File: config.mk
export PLATFORM = ihp-sg13g2
export DESIGN_NAME = pot_conditioner
export DESIGN_NICKNAME = d
export VERILOG_FILES = /design/src/rtl/filter_pkg.sv /design/src/rtl/pot_ema.sv /design/src/rtl/pot_conditioner.sv
export SDC_FILE = /design/constraint.sdc
export NUM_CORES = 1
export LEC_CHECK = 0
export CORE_MARGIN = 30
export CORE_UTILIZATION = 45
export CTS_CLUSTER_SIZE = 4
export DETAILED_ROUTE_END_ITERATION = 10
export DONT_BUFFER_PORTS = 1
export GPL_TIMING_DRIVEN = 0
export SYNTH_ARGS = -nofsm -noshare
export SYNTH_HDL_FRONTEND = slang
export SYNTH_SLANG_ARGS = --single-unit
File: constraint.sdc
create_clock -name CLK50 -period 4 [get_ports CLK50]
set_input_delay 0.4 -clock CLK50 [delete_from_list [all_inputs] [get_ports CLK50]]
set_output_delay 0.4 -clock CLK50 [all_outputs]
set_load 0.02 [all_outputs]
File: src/rtl/filter_pkg.sv
// Shared types for the pot conditioner: channel/sample widths and the
// output handshake state machine encoding.
package filter_pkg;

    localparam int NCHAN  = 2;
    localparam int ADC_W  = 10;
    localparam int CHAN_W = (NCHAN > 1) ? $clog2(NCHAN) : 1;

    typedef logic [CHAN_W-1:0] chan_t;
    typedef logic [ADC_W-1:0]  adc_word_t;

    typedef enum logic {
        ST_IDLE,
        ST_HOLD
    } out_state_e;

    localparam adc_word_t ADC_MAX = '1;

    function automatic chan_t next_chan(input chan_t c);
        if (c == chan_t'(NCHAN - 1)) begin
            return '0;
        end
        return c + chan_t'(1);
    endfunction

    // Audio taper: square law normalised back to ADC_W bits.
    function automatic adc_word_t audio_taper(input adc_word_t x);
        logic [2*ADC_W-1:0] sq;
        sq = {{ADC_W{1'b0}}, x} * {{ADC_W{1'b0}}, x};
        return adc_word_t'(sq >> ADC_W);
    endfunction

endpackage

File: src/rtl/pot_ema.sv
// One pot channel: two-flop synchroniser, exponential moving average and
// hysteresis gate producing a pending flag plus the candidate value.
module pot_ema
    import filter_pkg::*;
#(
    parameter int AVG_SHIFT = 3,
    parameter int HYST      = 4
) (
    input  logic      CLK50,
    input  logic      reset,
    input  adc_word_t adc_in,
    input  logic      tick,
    input  logic      grant,
    output logic      pending,
    output adc_word_t cand
);

    localparam int ACC_W = ADC_W + AVG_SHIFT;
    typedef logic [ACC_W-1:0] acc_t;

    adc_word_t sync1_q, sync1_d;
    adc_word_t sync2_q, sync2_d;
    acc_t      acc_q, acc_d;
    logic      primed_q, primed_d;
    logic      cmp_q, cmp_d;
    logic      force_q, force_d;
    logic      pending_q, pending_d;
    adc_word_t cand_q, cand_d;
    adc_word_t last_sent_q, last_sent_d;

    adc_word_t avg;
    adc_word_t diff;
    logic      hyst_hit;
    logic      endpoint;

    always_comb begin
        // NOTE: every _d gets a default before any branch, so no path leaves it unassigned (no latch).
        sync1_d     = adc_in;
        sync2_d     = sync1_q;
        acc_d       = acc_q;
        primed_d    = primed_q;
        cmp_d       = tick;
        force_d     = tick & ~primed_q;
        pending_d   = pending_q;
        cand_d      = cand_q;
        last_sent_d = last_sent_q;

        // Subtracting the old average first keeps acc inside ACC_W bits.
        if (tick) begin
            primed_d = 1'b1;
            if (!primed_q) begin
                acc_d = acc_t'(sync2_q) << AVG_SHIFT;
            end else begin
                acc_d = (acc_q - (acc_q >> AVG_SHIFT)) + acc_t'(sync2_q);
            end
        end

        avg      = adc_word_t'(acc_q >> AVG_SHIFT);
        diff     = (avg >= last_sent_q) ? (avg - last_sent_q) : (last_sent_q - avg);
        hyst_hit = (int'(diff) >= HYST);
        endpoint = ((avg == '0) || (avg == ADC_MAX)) && (avg != last_sent_q);

        if (grant) begin
            pending_d   = 1'b0;
            last_sent_d = cand_q;
        end
        // A fresh compare wins over a same-cycle grant, so the newer value is kept.
        if (cmp_q && (force_q || hyst_hit || endpoint)) begin
            pending_d = 1'b1;
            cand_d    = avg;
        end
    end

    always_ff @(posedge CLK50 or posedge reset) begin
        if (reset) begin
            sync1_q     <= '0;
            sync2_q     <= '0;
            acc_q       <= '0;
            primed_q    <= 1'b0;
            cmp_q       <= 1'b0;
            force_q     <= 1'b0;
            pending_q   <= 1'b0;
            cand_q      <= '0;
            last_sent_q <= '0;
        end else begin
            // NOTE: non-blocking so every flop samples pre-edge values regardless of statement order.
            sync1_q     <= sync1_d;
            sync2_q     <= sync2_d;
            acc_q       <= acc_d;
            primed_q    <= primed_d;
            cmp_q       <= cmp_d;
            force_q     <= force_d;
            pending_q   <= pending_d;
            cand_q      <= cand_d;
            last_sent_q <= last_sent_d;
        end
    end

    assign pending = pending_q;
    assign cand    = cand_q;

endmodule

File: src/rtl/pot_conditioner.sv
// Pot conditioner top: sample tick, round-robin arbiter and valid/ready output.
// Define POT_CONDITIONER_AUDIO_TAPER_EN for square-law (audio taper) param_data.
module pot_conditioner
    import filter_pkg::*;
#(
    parameter int AVG_SHIFT = 3,
    parameter int HYST      = 4,
    parameter int TICK_DIV  = 50000
) (
    input  logic                  CLK50,
    input  logic                  reset,
    input  adc_word_t [NCHAN-1:0] adc_in,
    output adc_word_t             param_data,
    output chan_t                 param_chan,
    output logic                  param_valid,
    input  logic                  param_ready
);

    localparam int CNT_W = (TICK_DIV > 1) ? $clog2(TICK_DIV) : 1;

    logic [CNT_W-1:0] tick_cnt_q, tick_cnt_d;
    logic             tick;

    out_state_e state_q, state_d;
    adc_word_t  data_q, data_d;
    chan_t      chan_q, chan_d;
    chan_t      rr_ptr_q, rr_ptr_d;

    logic [NCHAN-1:0] pending;
    logic [NCHAN-1:0] grant;
    adc_word_t        cand [NCHAN];

    logic      arb_found;
    chan_t     arb_sel;
    chan_t     arb_idx;
    logic      do_grant;
    adc_word_t grant_data;

    always_comb begin
        tick       = (tick_cnt_q == CNT_W'(TICK_DIV - 1));
        tick_cnt_d = tick ? '0 : tick_cnt_q + 1'b1;
    end

    for (genvar g = 0; g < NCHAN; g++) begin : g_chan
        pot_ema #(
            .AVG_SHIFT (AVG_SHIFT),
            .HYST      (HYST)
        ) u_ema (
            .CLK50   (CLK50),
            .reset   (reset),
            .adc_in  (adc_in[g]),
            .tick    (tick),
            .grant   (grant[g]),
            .pending (pending[g]),
            .cand    (cand[g])
        );
    end

    // Search starts at rr_ptr, the channel after the last one granted.
    always_comb begin
        arb_found = 1'b0;
        arb_sel   = rr_ptr_q;
        arb_idx   = '0;
        for (int i = 0; i < NCHAN; i++) begin
            arb_idx = chan_t'((int'(rr_ptr_q) + i) % NCHAN);
            if (!arb_found && pending[arb_idx]) begin
                arb_found = 1'b1;
                arb_sel   = arb_idx;
            end
        end
    end

    always_comb begin
`ifdef POT_CONDITIONER_AUDIO_TAPER_EN
        grant_data = audio_taper(cand[arb_sel]);
`else
        grant_data = cand[arb_sel];
`endif
    end

    always_comb begin
        state_d  = state_q;
        data_d   = data_q;
        chan_d   = chan_q;
        rr_ptr_d = rr_ptr_q;
        grant    = '0;
        do_grant = 1'b0;

        case (state_q)
            ST_IDLE: begin
                do_grant = arb_found;
            end
            ST_HOLD: begin
                if (param_ready) begin
                    do_grant = arb_found;
                    if (!arb_found) begin
                        state_d = ST_IDLE;
                    end
                end
            end
            default: begin
                state_d = ST_IDLE;
            end
        endcase

        if (do_grant) begin
            grant[arb_sel] = 1'b1;
            data_d         = grant_data;
            chan_d         = arb_sel;
            rr_ptr_d       = next_chan(arb_sel);
            state_d        = ST_HOLD;
        end
    end

    always_ff @(posedge CLK50 or posedge reset) begin
        if (reset) begin
            tick_cnt_q <= '0;
            state_q    <= ST_IDLE;
            data_q     <= '0;
            chan_q     <= '0;
            rr_ptr_q   <= '0;
        end else begin
            tick_cnt_q <= tick_cnt_d;
            state_q    <= state_d;
            data_q     <= data_d;
            chan_q     <= chan_d;
            rr_ptr_q   <= rr_ptr_d;
        end
    end

    // Valid follows the state register directly, so reset clears it at once.
    assign param_valid = (state_q == ST_HOLD);
    assign param_data  = data_q;
    assign param_chan  = chan_q;

endmodule

==> results of run 1 <==
-- layout by cell type, fill, tap and decap left out --
| cell type | instances |
|---|---|
| or2_1 | 16 |
| dfrbpq_1 | 140 |
| or3_1 | 7 |
| xnor2_1 | 66 |
| inv_2 | 2 |
| o21ai_1 | 113 |
| inv_4 | 1 |
| mux2_1 | 37 |
| a21oi_1 | 77 |
| nand3_1 | 30 |
| and4_1 | 8 |
| a22oi_1 | 25 |
| buf_8 | 34 |
| buf_1 | 135 |
| inv_1 | 62 |
| buf_4 | 5 |
| nor2_1 | 101 |
| buf_2 | 14 |
| nand2_1 | 126 |
| a21o_1 | 26 |
| nor3_1 | 19 |
| and2_1 | 32 |
| xor2_1 | 20 |
| nor2b_1 | 33 |
| and3_1 | 10 |
| nand4_1 | 16 |
| nand2b_1 | 32 |
| nor2b_2 | 2 |
| a221oi_1 | 19 |
| nand2b_2 | 1 |
| buf_16 | 17 |
| nand3b_1 | 8 |
| or4_1 | 10 |
| nor4_1 | 17 |
-- cell families after synthesis --
kind of cell,count (synthesis),share of synthesized area [%]
compound gates,260,15.8
xor+xnor,86,7.57
buf+inv,136,6.16
flops,140,41.6
mux,37,4.07
simple gates,468,24.8
-- per-stage QoR --
step | setup TNS, ns | worst slack (ns)
after floorplan | 0 | 1.00
after global placement | -1.35 | -0.0379
after detailed placement | 0 | 0.466
after CTS | 0 | 0.448
after global routing | 0 | 0.162
final | 0 | 0.378
-- registers in the layout, summed over array words and instances (netlist names) --
register / count
g_chan.u_ema.primed_q: 1
g_chan.u_ema.sync1_q: 20
param_chan: 1
tick_cnt_q: 16
g_chan.u_ema.acc_q: 26
g_chan.u_ema.cmp_q: 1
g_chan.u_ema.cand: 20
g_chan.u_ema.last_sent_q: 20
g_chan.u_ema.sync2_q: 20
param_valid: 1
g_chan.u_ema.force_q: 1
param_data: 10
g_chan.u_ema.pending: 2
rr_ptr_q: 1
-- power groups by stage --
stage	Sequential (mW)	Combinational, mW	Clock (mW)
after floorplan	2.01	0.465	0
after global routing	1.99	0.659	1.81
final	1.99	0.603	1.72
after global placement	2.02	0.562	0
after detailed placement	2.00	0.589	0
after CTS	1.99	0.592	1.74
-- worst paths after layout --
check	slack, ns	depth (start not counted)	end
setup / recovery	0.38	22	g_chan[0].u_ema.cand[1]$_DFFE_PP0P_
hold reg to reg	0.19	0	g_chan[1].u_ema.sync2_q[3]$_DFF_PP0_
setup reg to reg	0.38	22	g_chan[0].u_ema.cand[1]$_DFFE_PP0P_
max in group asynchronous	2.72	5	g_chan[1].u_ema.last_sent_q[8]$_DFFE_PP0P_
hold / removal	0.06	0	g_chan[1].u_ema.sync1_q[6]$_DFF_PP0_
min in group asynchronous	0.54	3	g_chan[1].u_ema.sync1_q[8]$_DFF_PP0_
-- metal layers --
| metal | GRT usage, % | wire length, um | vias up |
|---|---|---|---|
| Metal3 | 11.7 | 15500 | 214 |
| Metal4 | 0.0763 | 1160 | 2 |
| Metal5 | 0 | 7 | - |
| Metal1 | - | - | 4227 |
| Metal2 | 17.8 | 17400 | 3778 |
-- critical path, stage by stage, from the launching register on --
cell	delay, ns
dfrbpq_1	0.16
buf_4	0.08
buf_1	0.18
inv_4	0.05
buf_1	0.20
nor2_1	0.17
nand2b_1	0.16
nand3b_1	0.17
a221oi_1	0.17
o21ai_1	0.19
nand2_1	0.08
buf_2	0.09
buf_1	0.18
nand2_1	0.09
a221oi_1	0.36
a21oi_1	0.16
nand3_1	0.11
xnor2_1	0.10
nand3_1	0.13
nand2_1	0.08
buf_2	0.12
buf_1	0.23
mux2_1	0.22
-- layout make-up --
class / count / area (sq um)
clock inverter: 12 / 65.3
buffer: 83 / 719
clock buffer: 49 / 1500
multi-input combinational: 851 / 8620
timing repair buffer: 73 / 530
fill: 2087 / 17500
inverter: 53 / 298
sequential: 140 / 6860
==> metrics.md, run 1 <==
| Metric | Value |
|---|---|
| # hold bufs at CTS | 0 |
| Clock root cell | buf_8 |
| Setup-failing EPs final | 0 |
| WHS | 0.0556 ns |
| Reg clk slew, reported paths | 0.03 ns |
| Peak VDD IR | 3.94 mV |
| Post-Place Cells | 1200 |
| First element of the critical path | g_chan[0].u_ema.acc_q[7]$_DFFE_PP0P_ |
| Post-Syn Instances | 1127 |
| CTS tree | built |
| GR Overflow Total | 0 |
| Max-cap violations | 0 |
| Hold WC Path Type | in -> reg |
| Final Cycle Share | 90.5% |
| Post-synth top area share | 41.6% |
| Avg Cell Area, Syn | 14.6 sq um |
| Fin area | 0.0186 sq mm |
| Tapcell count | 0 |
| Relative slew slack | 83.4% |
| Outcome | finished with violations |
| Hold_sp | adc_in[16] |
| Pwr dens | 232 mW/mm^2 |
| Sw Share | 20.9% |
| Largest net degree at the start of global routing | 17 |
| Worst slew pin tran | 0.415 ns |
| Yosys cell types | 34 |
| Minimum clock period | 3.62 ns |
| Dominant synthesized flop cell | dfrbpq_1 |
| Internal Power | 3.41 mW |
| DRT antenna net count | 0 |
| Mapped cell area | 0.0165 sq mm |
| Detailed Route Iter0 Violations | 425 |
| Global Route Usage Sum | 7.23% |
| Clock Sinks | 140 |
| PortBufs | 0 |
| Placed Area | 0.0170 sq mm |
| I/O Pins | 35 |
| Critical Path Sink Type | register |
| Yosys warns | 1 |
| Htree depth | 5 |
| CP required | 4.25 ns |
| Synthesized net count | 1150 |
| Max-fanout violation count | 1 |
| Clock tree buffer depth | 3 |
| Starting Density | 45.7% |
| P_sw | 900 uW |
| Logic pwr share | 14.0% |
| Max Slew Vio Count | 0 |
| First-pass GRT wire length | 53300 um |
| DRC viols | 0 |
| Part of the Yosys area used for sequential elements | 41.6% |
| Die H | 251 um |
| Die extent in x | 251 um |
| Initial antenna violation count | 0 |
| Post-DP HPWL | 26600 um |
| Most common cell in the netlist | dfrbpq_1 |
| Routed vias/inst | 6.52 |
| Sequential share of power | 46.1% |
| Rows | 50 |
| Core Area | 0.0361 sq mm |
| Violated checks | fanout limit |
| DRT Pass-1 Iters | 5 |
| Die area | 0.0632 sq mm |
| Register bit total from synthesis | 140 |
| Clock skew | 0.0118 ns |
| Fin cells | 1261 |
| Power Total | 4.31 mW |
| Fin nets | 1274 |
| Share of cells above drive strength 1 | 6.03% |
| Main area contributors after synthesis | dfrbpq_1 42%, o21ai_1 6.2%, xnor2_1 5.8%, nand2_1 5.5%, nor2_1 4.4% |
| Final Hold Viols | 0 |
| Commonest cells in the netlist | 140 x dfrbpq_1, 126 x nand2_1, 113 x o21ai_1 |
| DR WL/cell | 27.0 um |
| Cts bufs inserted | 49 |
| Worst-Skew Late Latency | 0.38 ns |
| R2R Path Start | g_chan[0].u_ema.acc_q[7]$_DFFE_PP0P_ |
| Vias in the first global route | 7991 |
| Synth-to-Final Area Change | 12.7% |
| Clock share of power | 39.9% |
| Resized cells post-CTS | 0 |
| F_max | 276 MHz |
| Worst EP arrival | 3.87 ns |
| Routed WL | 34100 um |
| Antenna diode count | 0 |
| Worst setup path class | reg -> reg |
| Post-CTS Setup Inserts | 0 |
| Final Wtd Congestion | 0.506 |
| Util after Layout | 51.5% |
| CP Launch Type | register |
| Leak Pwr | 1200 nW |
| RSZ-0062 raised after global routing | false |
| Via count | 8221 |
| Leading area contributor after synthesis | dfrbpq_1 |
| CP Max Fanout | 8 |
Power figures use the tool's default switching activity.
==> run 2: changes to the inputs <==
--- a/config.mk
+++ b/config.mk
@@ -15,2 +15,3 @@
 export SYNTH_HDL_FRONTEND = slang
+export SYNTH_HIERARCHICAL = 1
 export SYNTH_SLANG_ARGS = --single-unit
==> constraint.sdc (replaced) <==
create_clock -name CLK50 -period 4 [get_ports CLK50]
set_input_delay 0.6 -clock CLK50 [delete_from_list [all_inputs] [get_ports CLK50]]
set_output_delay 0.6 -clock CLK50 [all_outputs]
set_load 0.02 [all_outputs]
==> metrics.md, run 2 <==
| Metric | Value |
|---|---|
| Outcome | finished with violations |
| Violated checks | fanout limit |
| CP bufs+invs | 5 |
| Minimum clock period | 2.74 ns |
| Starting Density | 45.7% |
| GR Overflow Total | 0 |
| Register bit total from synthesis | 143 |
| DRT Pass-1 Iters | 5 |
| Hold WC Path Type | reg -> reg |
| Worst EP arrival | 2.99 ns |
| Routed WL | 34800 um |
| Critical Path Sink Type | register |
| Post-CTS Setup Inserts | 0 |
| Via count | 8518 |
| CP required | 4.25 ns |
| Synth-to-Final Area Change | 12.1% |
| Pwr dens | 226 mW/mm^2 |
| Clock share of power | 39.9% |
| Global Route Usage Sum | 7.05% |
| Rows | 51 |
| Commonest non-fill, non-tap cells in the layout | 143 x dfrbpq_1, 142 x nand2_1, 114 x buf_1, 109 x o21ai_1, 90 x nor2_1 |
| Clock root cell | buf_8 |
| Max-cap violations | 0 |
| Commonest non-fill, non-tap cell in the layout | dfrbpq_1 |
| Setup WS post-layout | 1.26 ns |
| Main area contributors after synthesis | dfrbpq_1 41%, xnor2_1 6.3%, nand2_1 6.0%, mux2_1 5.8%, o21ai_1 5.8% |
| DRT antenna net count | 0 |
| Die extent in x | 255 um |
| CP Max Fanout | 8 |
| Antenna diode count | 0 |
| Routed vias/inst | 6.59 |
| DR WL/cell | 26.9 um |
| RSZ-0062 raised after global routing | false |
| Mapped cell area | 0.0172 sq mm |
| Yosys warns | 5 |
| Share of cells above drive strength 1 | 7.35% |
| Cts bufs inserted | 49 |
| Critical Path, Cell by Cell | buf_16, xnor2_1, and3_1, a221oi_1, buf_4, a21o_2, buf_8, a21oi_2, mux2_1, xnor2_1, or4_1, nor4_2, a21o_2, buf_8, buf_1, mux2_1 |
| Largest net degree at the start of global routing | 17 |
| Power Total | 4.35 mW |
| Post-synth top area share | 40.8% |
| FF/Latch Area | 0.00701 sq mm |
| Clock skew | 0.00783 ns |
| Relative slew slack | 86.8% |
| Sw Share | 20.4% |
| Tapcell count | 0 |
| I/O Pins | 35 |
| Clock tree buffer depth | 3 |
| Max reg flops | 26 |
| Clock Sinks | 143 |
| Worst-Skew Late Latency | 0.37 ns |
| Setup-failing EPs final | 0 |
| Max Slew Vio Count | 0 |
| Internal Power | 3.46 mW |
| F_max | 365 MHz |
| Die area | 0.0652 sq mm |
| Resized cells post-CTS | 0 |
| Fin nets | 1303 |
| Metal4 wire len | 1320 um |
| Synthesized net count | 1183 |
| Worst slew pin tran | 0.332 ns |
| Setup tns final | 0 ns |
| Avg Cell Area, Syn | 14.8 sq um |
| Dominant synthesized flop cell | dfrbpq_1 |
| Area of the multi-input gates | 0.00908 sq mm |
| Part of the Yosys area used for sequential elements | 40.8% |
| Logic pwr share | 13.6% |
| Core Area | 0.0376 sq mm |
| Vias in the first global route | 8472 |
| Setup WS pre-CTS | 1.27 ns |
| CTS tree | built |
| Routed Metal3 length | 16000 um |
| Post-Syn Instances | 1160 |
| Leak Pwr | 1260 nW |
| Max-fanout violation count | 1 |
| Most common cell in the netlist | dfrbpq_1 |
| Sequential share of power | 46.5% |
| First-pass GRT wire length | 55000 um |
| Final Cycle Share | 68.5% |
| P_sw | 889 uW |
| PortBufs | 0 |
| Leading area contributor after synthesis | dfrbpq_1 |
| Detailed Route Iter0 Violations | 464 |
| CP Launch Type | register |
| Top cell family by delay on the critical path | buffers and inverters |
| Reg clk slew, reported paths | 0.03 ns |
| Peak VDD IR | 16.1 mV |
| Final Wtd Congestion | 0.497 |
| Yosys cell types | 33 |
| Crit-path slowest cell | mux2_1 |
| DRT Metal2 WL | 17400 um |
| # hold bufs at CTS | 0 |
| Util after Layout | 51.3% |
| Worst setup path class | reg -> reg |
| DRC viols | 0 |
| Final Hold Viols | 0 |
| Htree depth | 5 |
| Initial antenna violation count | 1 |
| Post-DP HPWL | 26700 um |
| Die H | 255 um |
| Max incr delay on CP | 0.22 ns |
| Fill count | 2131 |
| Biggest register | g_chan.u_ema/acc_q |
| Commonest cells in the netlist | 143 x dfrbpq_1, 142 x nand2_1, 109 x o21ai_1 |
## run 2: cell types whose count changed in the layout (fill, tap and decap cells not counted), sizes merged, moves of 8 or more
cell    previous run  this run
nand2b            33        60
mux2              37        55
nor2             101        90
nand3b             8         0
nand2            126       142
and4               8         0
buf              205       194
a221oi            19        29
xnor2             66        74
or2               16         8
xor2              20         7
## run 2: final timing paths
check	depth (start not counted)	from	endpoint	slack, ns
max	16	g_chan[0].u_ema/acc_q[6]$_DFFE_PP0P_	g_chan[0].u_ema/cand[5]$_DFFE_PP0P_	1.26
min	0	g_chan[0].u_ema/sync1_q[0]$_DFF_PP0_	g_chan[0].u_ema/sync2_q[0]$_DFF_PP0_	0.18
max reg2reg	16	g_chan[0].u_ema/acc_q[6]$_DFFE_PP0P_	g_chan[0].u_ema/cand[5]$_DFFE_PP0P_	1.26
min reg2reg	0	g_chan[0].u_ema/sync1_q[0]$_DFF_PP0_	g_chan[0].u_ema/sync2_q[0]$_DFF_PP0_	0.18
max in group asynchronous	4	reset	g_chan[0].u_ema/cand[6]$_DFFE_PP0P_	2.73
min in group asynchronous	2	reset	param_data[2]$_DFFE_PP0P_	0.59
## run 2: routing by layer
| layer | share of wire, % | GRT usage (%) | vias up |
|---|---|---|---|
| Metal1 | - | - | 4354 |
| Metal2 | 50 | 16.9 | 3933 |
| Metal3 | 46 | 11.7 | 226 |
| Metal4 | 3.8 | 0.0794 | 5 |
| Metal5 | 0.060 | 0 | - |
## run 2: per-stage QoR
stage | hold slack [ns] | instance area [sq um] | instances
4_1_cts | 0.187 | 19300 | 1293
6_report | 0.184 | 19300 | 1293
2_1_floorplan | 0.184 | 17200 | 1160
3_3_place_gp | 0.184 | 17200 | 1160
5_1_grt | 0.188 | 19300 | 1293
3_5_place_dp | 0.184 | 17700 | 1229
## run 2: kinds of logic (layout without fill, tap and decap cells)
family / Yosys count / count (layout) / synth area share (%)
AND/OR/NAND/NOR: 472 / 472 / 23.5
XOR/XNOR: 81 / 81 / 6.84
multiplexers: 55 / 55 / 5.81
AO/OA/AOI/OAI: 279 / 279 / 16.7
buffers and inverters: 130 / 263 / 6.36
flip-flops: 143 / 143 / 40.8
## run 2: area by class of cell
type,count,share of cell area (%)
multi-input combinational,887,47.1
sequential,143,36.4
clock buffer,49,7.81
buffer,76,4.12
timing repair buffer,69,2.60
inverter,54,1.54
clock inverter,15,0.424
## run 2: power groups by stage
stage	logic, mW	registers (mW)	clock network [mW]
2_1_floorplan	0.475	2.03	0
3_3_place_gp	0.566	2.04	0
3_5_place_dp	0.581	2.04	0
4_1_cts	0.584	2.02	1.75
5_1_grt	0.647	2.03	1.82
6_report	0.589	2.02	1.74
==> run 3: changes to the inputs <==
- clock period: 4 -> 2.7 ns (I/O delays scaled with it)
==> metrics.md, run 3 (same netlist as run 2, synthesis figures left out) <==
| Metric | Value |
|---|---|
| Outcome | finished with violations |
| Violated checks | fanout limit |
| Initial antenna violation count | 1 |
| Critical Path Sink Type | register |
| Die area | 0.0652 sq mm |
| Crit-path slowest cell | a21oi_1 |
| Die H | 255 um |
| Clock tree buffer depth | 3 |
| Relative slew slack | 86.3% |
| DR WL/cell | 26.8 um |
| CP Launch Type | register |
| R2R Path Start | g_chan[0].u_ema/acc_q[12]$_DFFE_PP0P_ |
| DRT antenna net count | 0 |
| Fin cells | 1304 |
| Clock skew | 0.00727 ns |
| Reg clk slew, reported paths | 0.03 ns |
| DRT Pass-1 Iters | 5 |
| Die extent in x | 255 um |
| Post-DP HPWL | 26700 um |
| Vias in the first global route | 8472 |
| Worst reg2reg path endpoint | g_chan[0].u_ema/cand[4]$_DFFE_PP0P_ |
| PortBufs | 0 |
| F_max | 387 MHz |
| Pwr dens | 333 mW/mm^2 |
| Leak Pwr | 1260 nW |
| Max-cap violations | 0 |
| Largest net degree at the start of global routing | 17 |
| Peak VDD IR | 23.8 mV |
| Setup-failing EPs final | 0 |
| Placed Area | 0.0177 sq mm |
| Max reg flops | 26 |
| Cts bufs inserted | 49 |
| Max Slew Vio Count | 0 |
| Fin area | 0.0194 sq mm |
| Routed vias/inst | 6.55 |
| CP required | 2.95 ns |
| Hold Path Stages | 0 |
| Share of cells above drive strength 1 | 7.90% |
| Synth-to-Final Area Change | 12.8% |
| Clock Sinks | 143 |
| Post-Place Cells | 1229 |
| Max incr delay on CP | 0.21 ns |
| Fin nets | 1314 |
| Detailed Route Iter0 Violations | 483 |
| Antenna diode count | 0 |
| Minimum clock period | 2.58 ns |
| Worst-Skew Late Latency | 0.37 ns |
| Tapcell count | 0 |
| Power Total | 6.44 mW |
| Hold WC Path Type | in -> reg |
| CTS tree | built |
| Core Area | 0.0376 sq mm |
| Reg2Reg Setup Slack | 0.12 ns |
| Critical Path, Cell by Cell | buf_2, buf_1, nand2b_1, a21oi_1, nand3_1, o21ai_1, a21oi_2, mux2_1, xnor2_1, or4_1, nor4_2, a21o_2, buf_8, buf_2, mux2_1 |
| Hold_sp | adc_in[11] |
| Via count | 8546 |
| R2r worst-path depth | 15 |
| Final Wtd Congestion | 0.497 |
| First-pass GRT wire length | 55000 um |
| Global Route Usage Sum | 7.05% |
| Final Cycle Share | 95.7% |
| DRC viols | 0 |
| Fill count | 2126 |
| Worst setup path class | reg -> reg |
| Rows | 51 |
| Htree depth | 5 |
| CP Max Fanout | 8 |
| Clock root cell | buf_8 |
| Starting Density | 45.7% |
| WHS | 0.0606 ns |
| Worst EP arrival | 2.83 ns |
| Worst Hold End | g_chan[1].u_ema/sync1_q[1]$_DFF_PP0_ |
| Final Hold Viols | 0 |
| Routed WL | 34900 um |
| Commonest non-fill, non-tap cells in the layout | 143 x dfrbpq_1, 142 x nand2_1, 119 x buf_1, 109 x o21ai_1, 90 x nor2_1 |
| Worst slew pin tran | 0.344 ns |
| Biggest register | g_chan.u_ema/acc_q |
| GR Overflow Total | 0 |
| I/O Pins | 35 |
| Max-fanout violation count | 1 |
| Commonest non-fill, non-tap cell in the layout | dfrbpq_1 |
==> run 3: cell count changes in the layout (fill, tap and decap cells not counted), sizes merged <==
| cell | delta |
|---|---|
| buf | +11 |
==> run 3: power by group <==
group / switching (mW) / internal [mW]
logic: 0.475 / 0.404
clock network: 0.797 / 1.77
registers: 0.0456 / 2.95
==> run 3: metal layers <==
layer | global-route usage, % | vias to the layer above | wire [um]
Metal1 | - | 4380 | -
Metal2 | 16.9 | 3924 | 17500
Metal3 | 11.7 | 242 | 16100
Metal4 | 0.0794 | 0 | 1350
Metal5 | 0 | - | 0
==> run 3: timing repair <==
action / CTS / global route
setup buffers: 0 / 11
gates resized for setup: 2 / 7
pin swaps: 0 / 6
setup endpoints to repair: 16 / 19
hold buffers: 0 / 0
==> run 3: worst max path at each step <==
stage,slack [ns],cells past startpoint,endpoint,start
after floorplan,0.50,15,g_chan[0].u_ema/cand[3]$_DFFE_PP0P_,g_chan[0].u_ema/acc_q[6]$_DFFE_PP0P_
after CTS,0.009,16,g_chan[1].u_ema/cand[4]$_DFFE_PP0P_,g_chan[1].u_ema/acc_q[6]$_DFFE_PP0P_
after detailed placement,-0.03,16,g_chan[0].u_ema/cand[4]$_DFFE_PP0P_,g_chan[0].u_ema/acc_q[6]$_DFFE_PP0P_
after global placement,0.19,15,g_chan[0].u_ema/cand[0]$_DFFE_PP0P_,g_chan[0].u_ema/acc_q[6]$_DFFE_PP0P_
final,0.12,15,g_chan[0].u_ema/cand[4]$_DFFE_PP0P_,g_chan[0].u_ema/acc_q[12]$_DFFE_PP0P_
after global routing,-0.02,15,g_chan[0].u_ema/cand[4]$_DFFE_PP0P_,g_chan[0].u_ema/acc_q[12]$_DFFE_PP0P_
==> run 3: area by class of cell <==
| cell class | count | area (sq um) | share of cell area (%) |
|---|---|---|---|
| sequential | 143 | 7010 | 36.1 |
| buffer | 76 | 795 | 4.10 |
| clock inverter | 15 | 81.6 | 0.421 |
| multi-input combinational | 887 | 9100 | 47.0 |
| inverter | 54 | 298 | 1.54 |
| clock buffer | 49 | 1500 | 7.76 |
| timing repair buffer | 80 | 597 | 3.08 |
==> run 3: metrics by stage <==
step / setup TNS, ns / utilization (%) / setup slack, ns
after global placement: 0 / 45.7 / 0.189
after global routing: -0.156 / 51.6 / -0.0249
after detailed placement: -0.273 / 47.1 / -0.0324
after floorplan: 0 / - / 0.501
after CTS: 0 / 51.3 / 0.00909
final: 0 / 51.6 / 0.117
==> run 3: worst max-delay path: cells and delay by family, from the launching register on <==
kind,cells,cell delay [ns]
AO/OA/AOI/OAI,4,0.69
AND/OR/NAND/NOR,4,0.66
multiplexers,2,0.35
buffers and inverters,4,0.50
XOR/XNOR,1,0.09
flip-flops,1,0.17
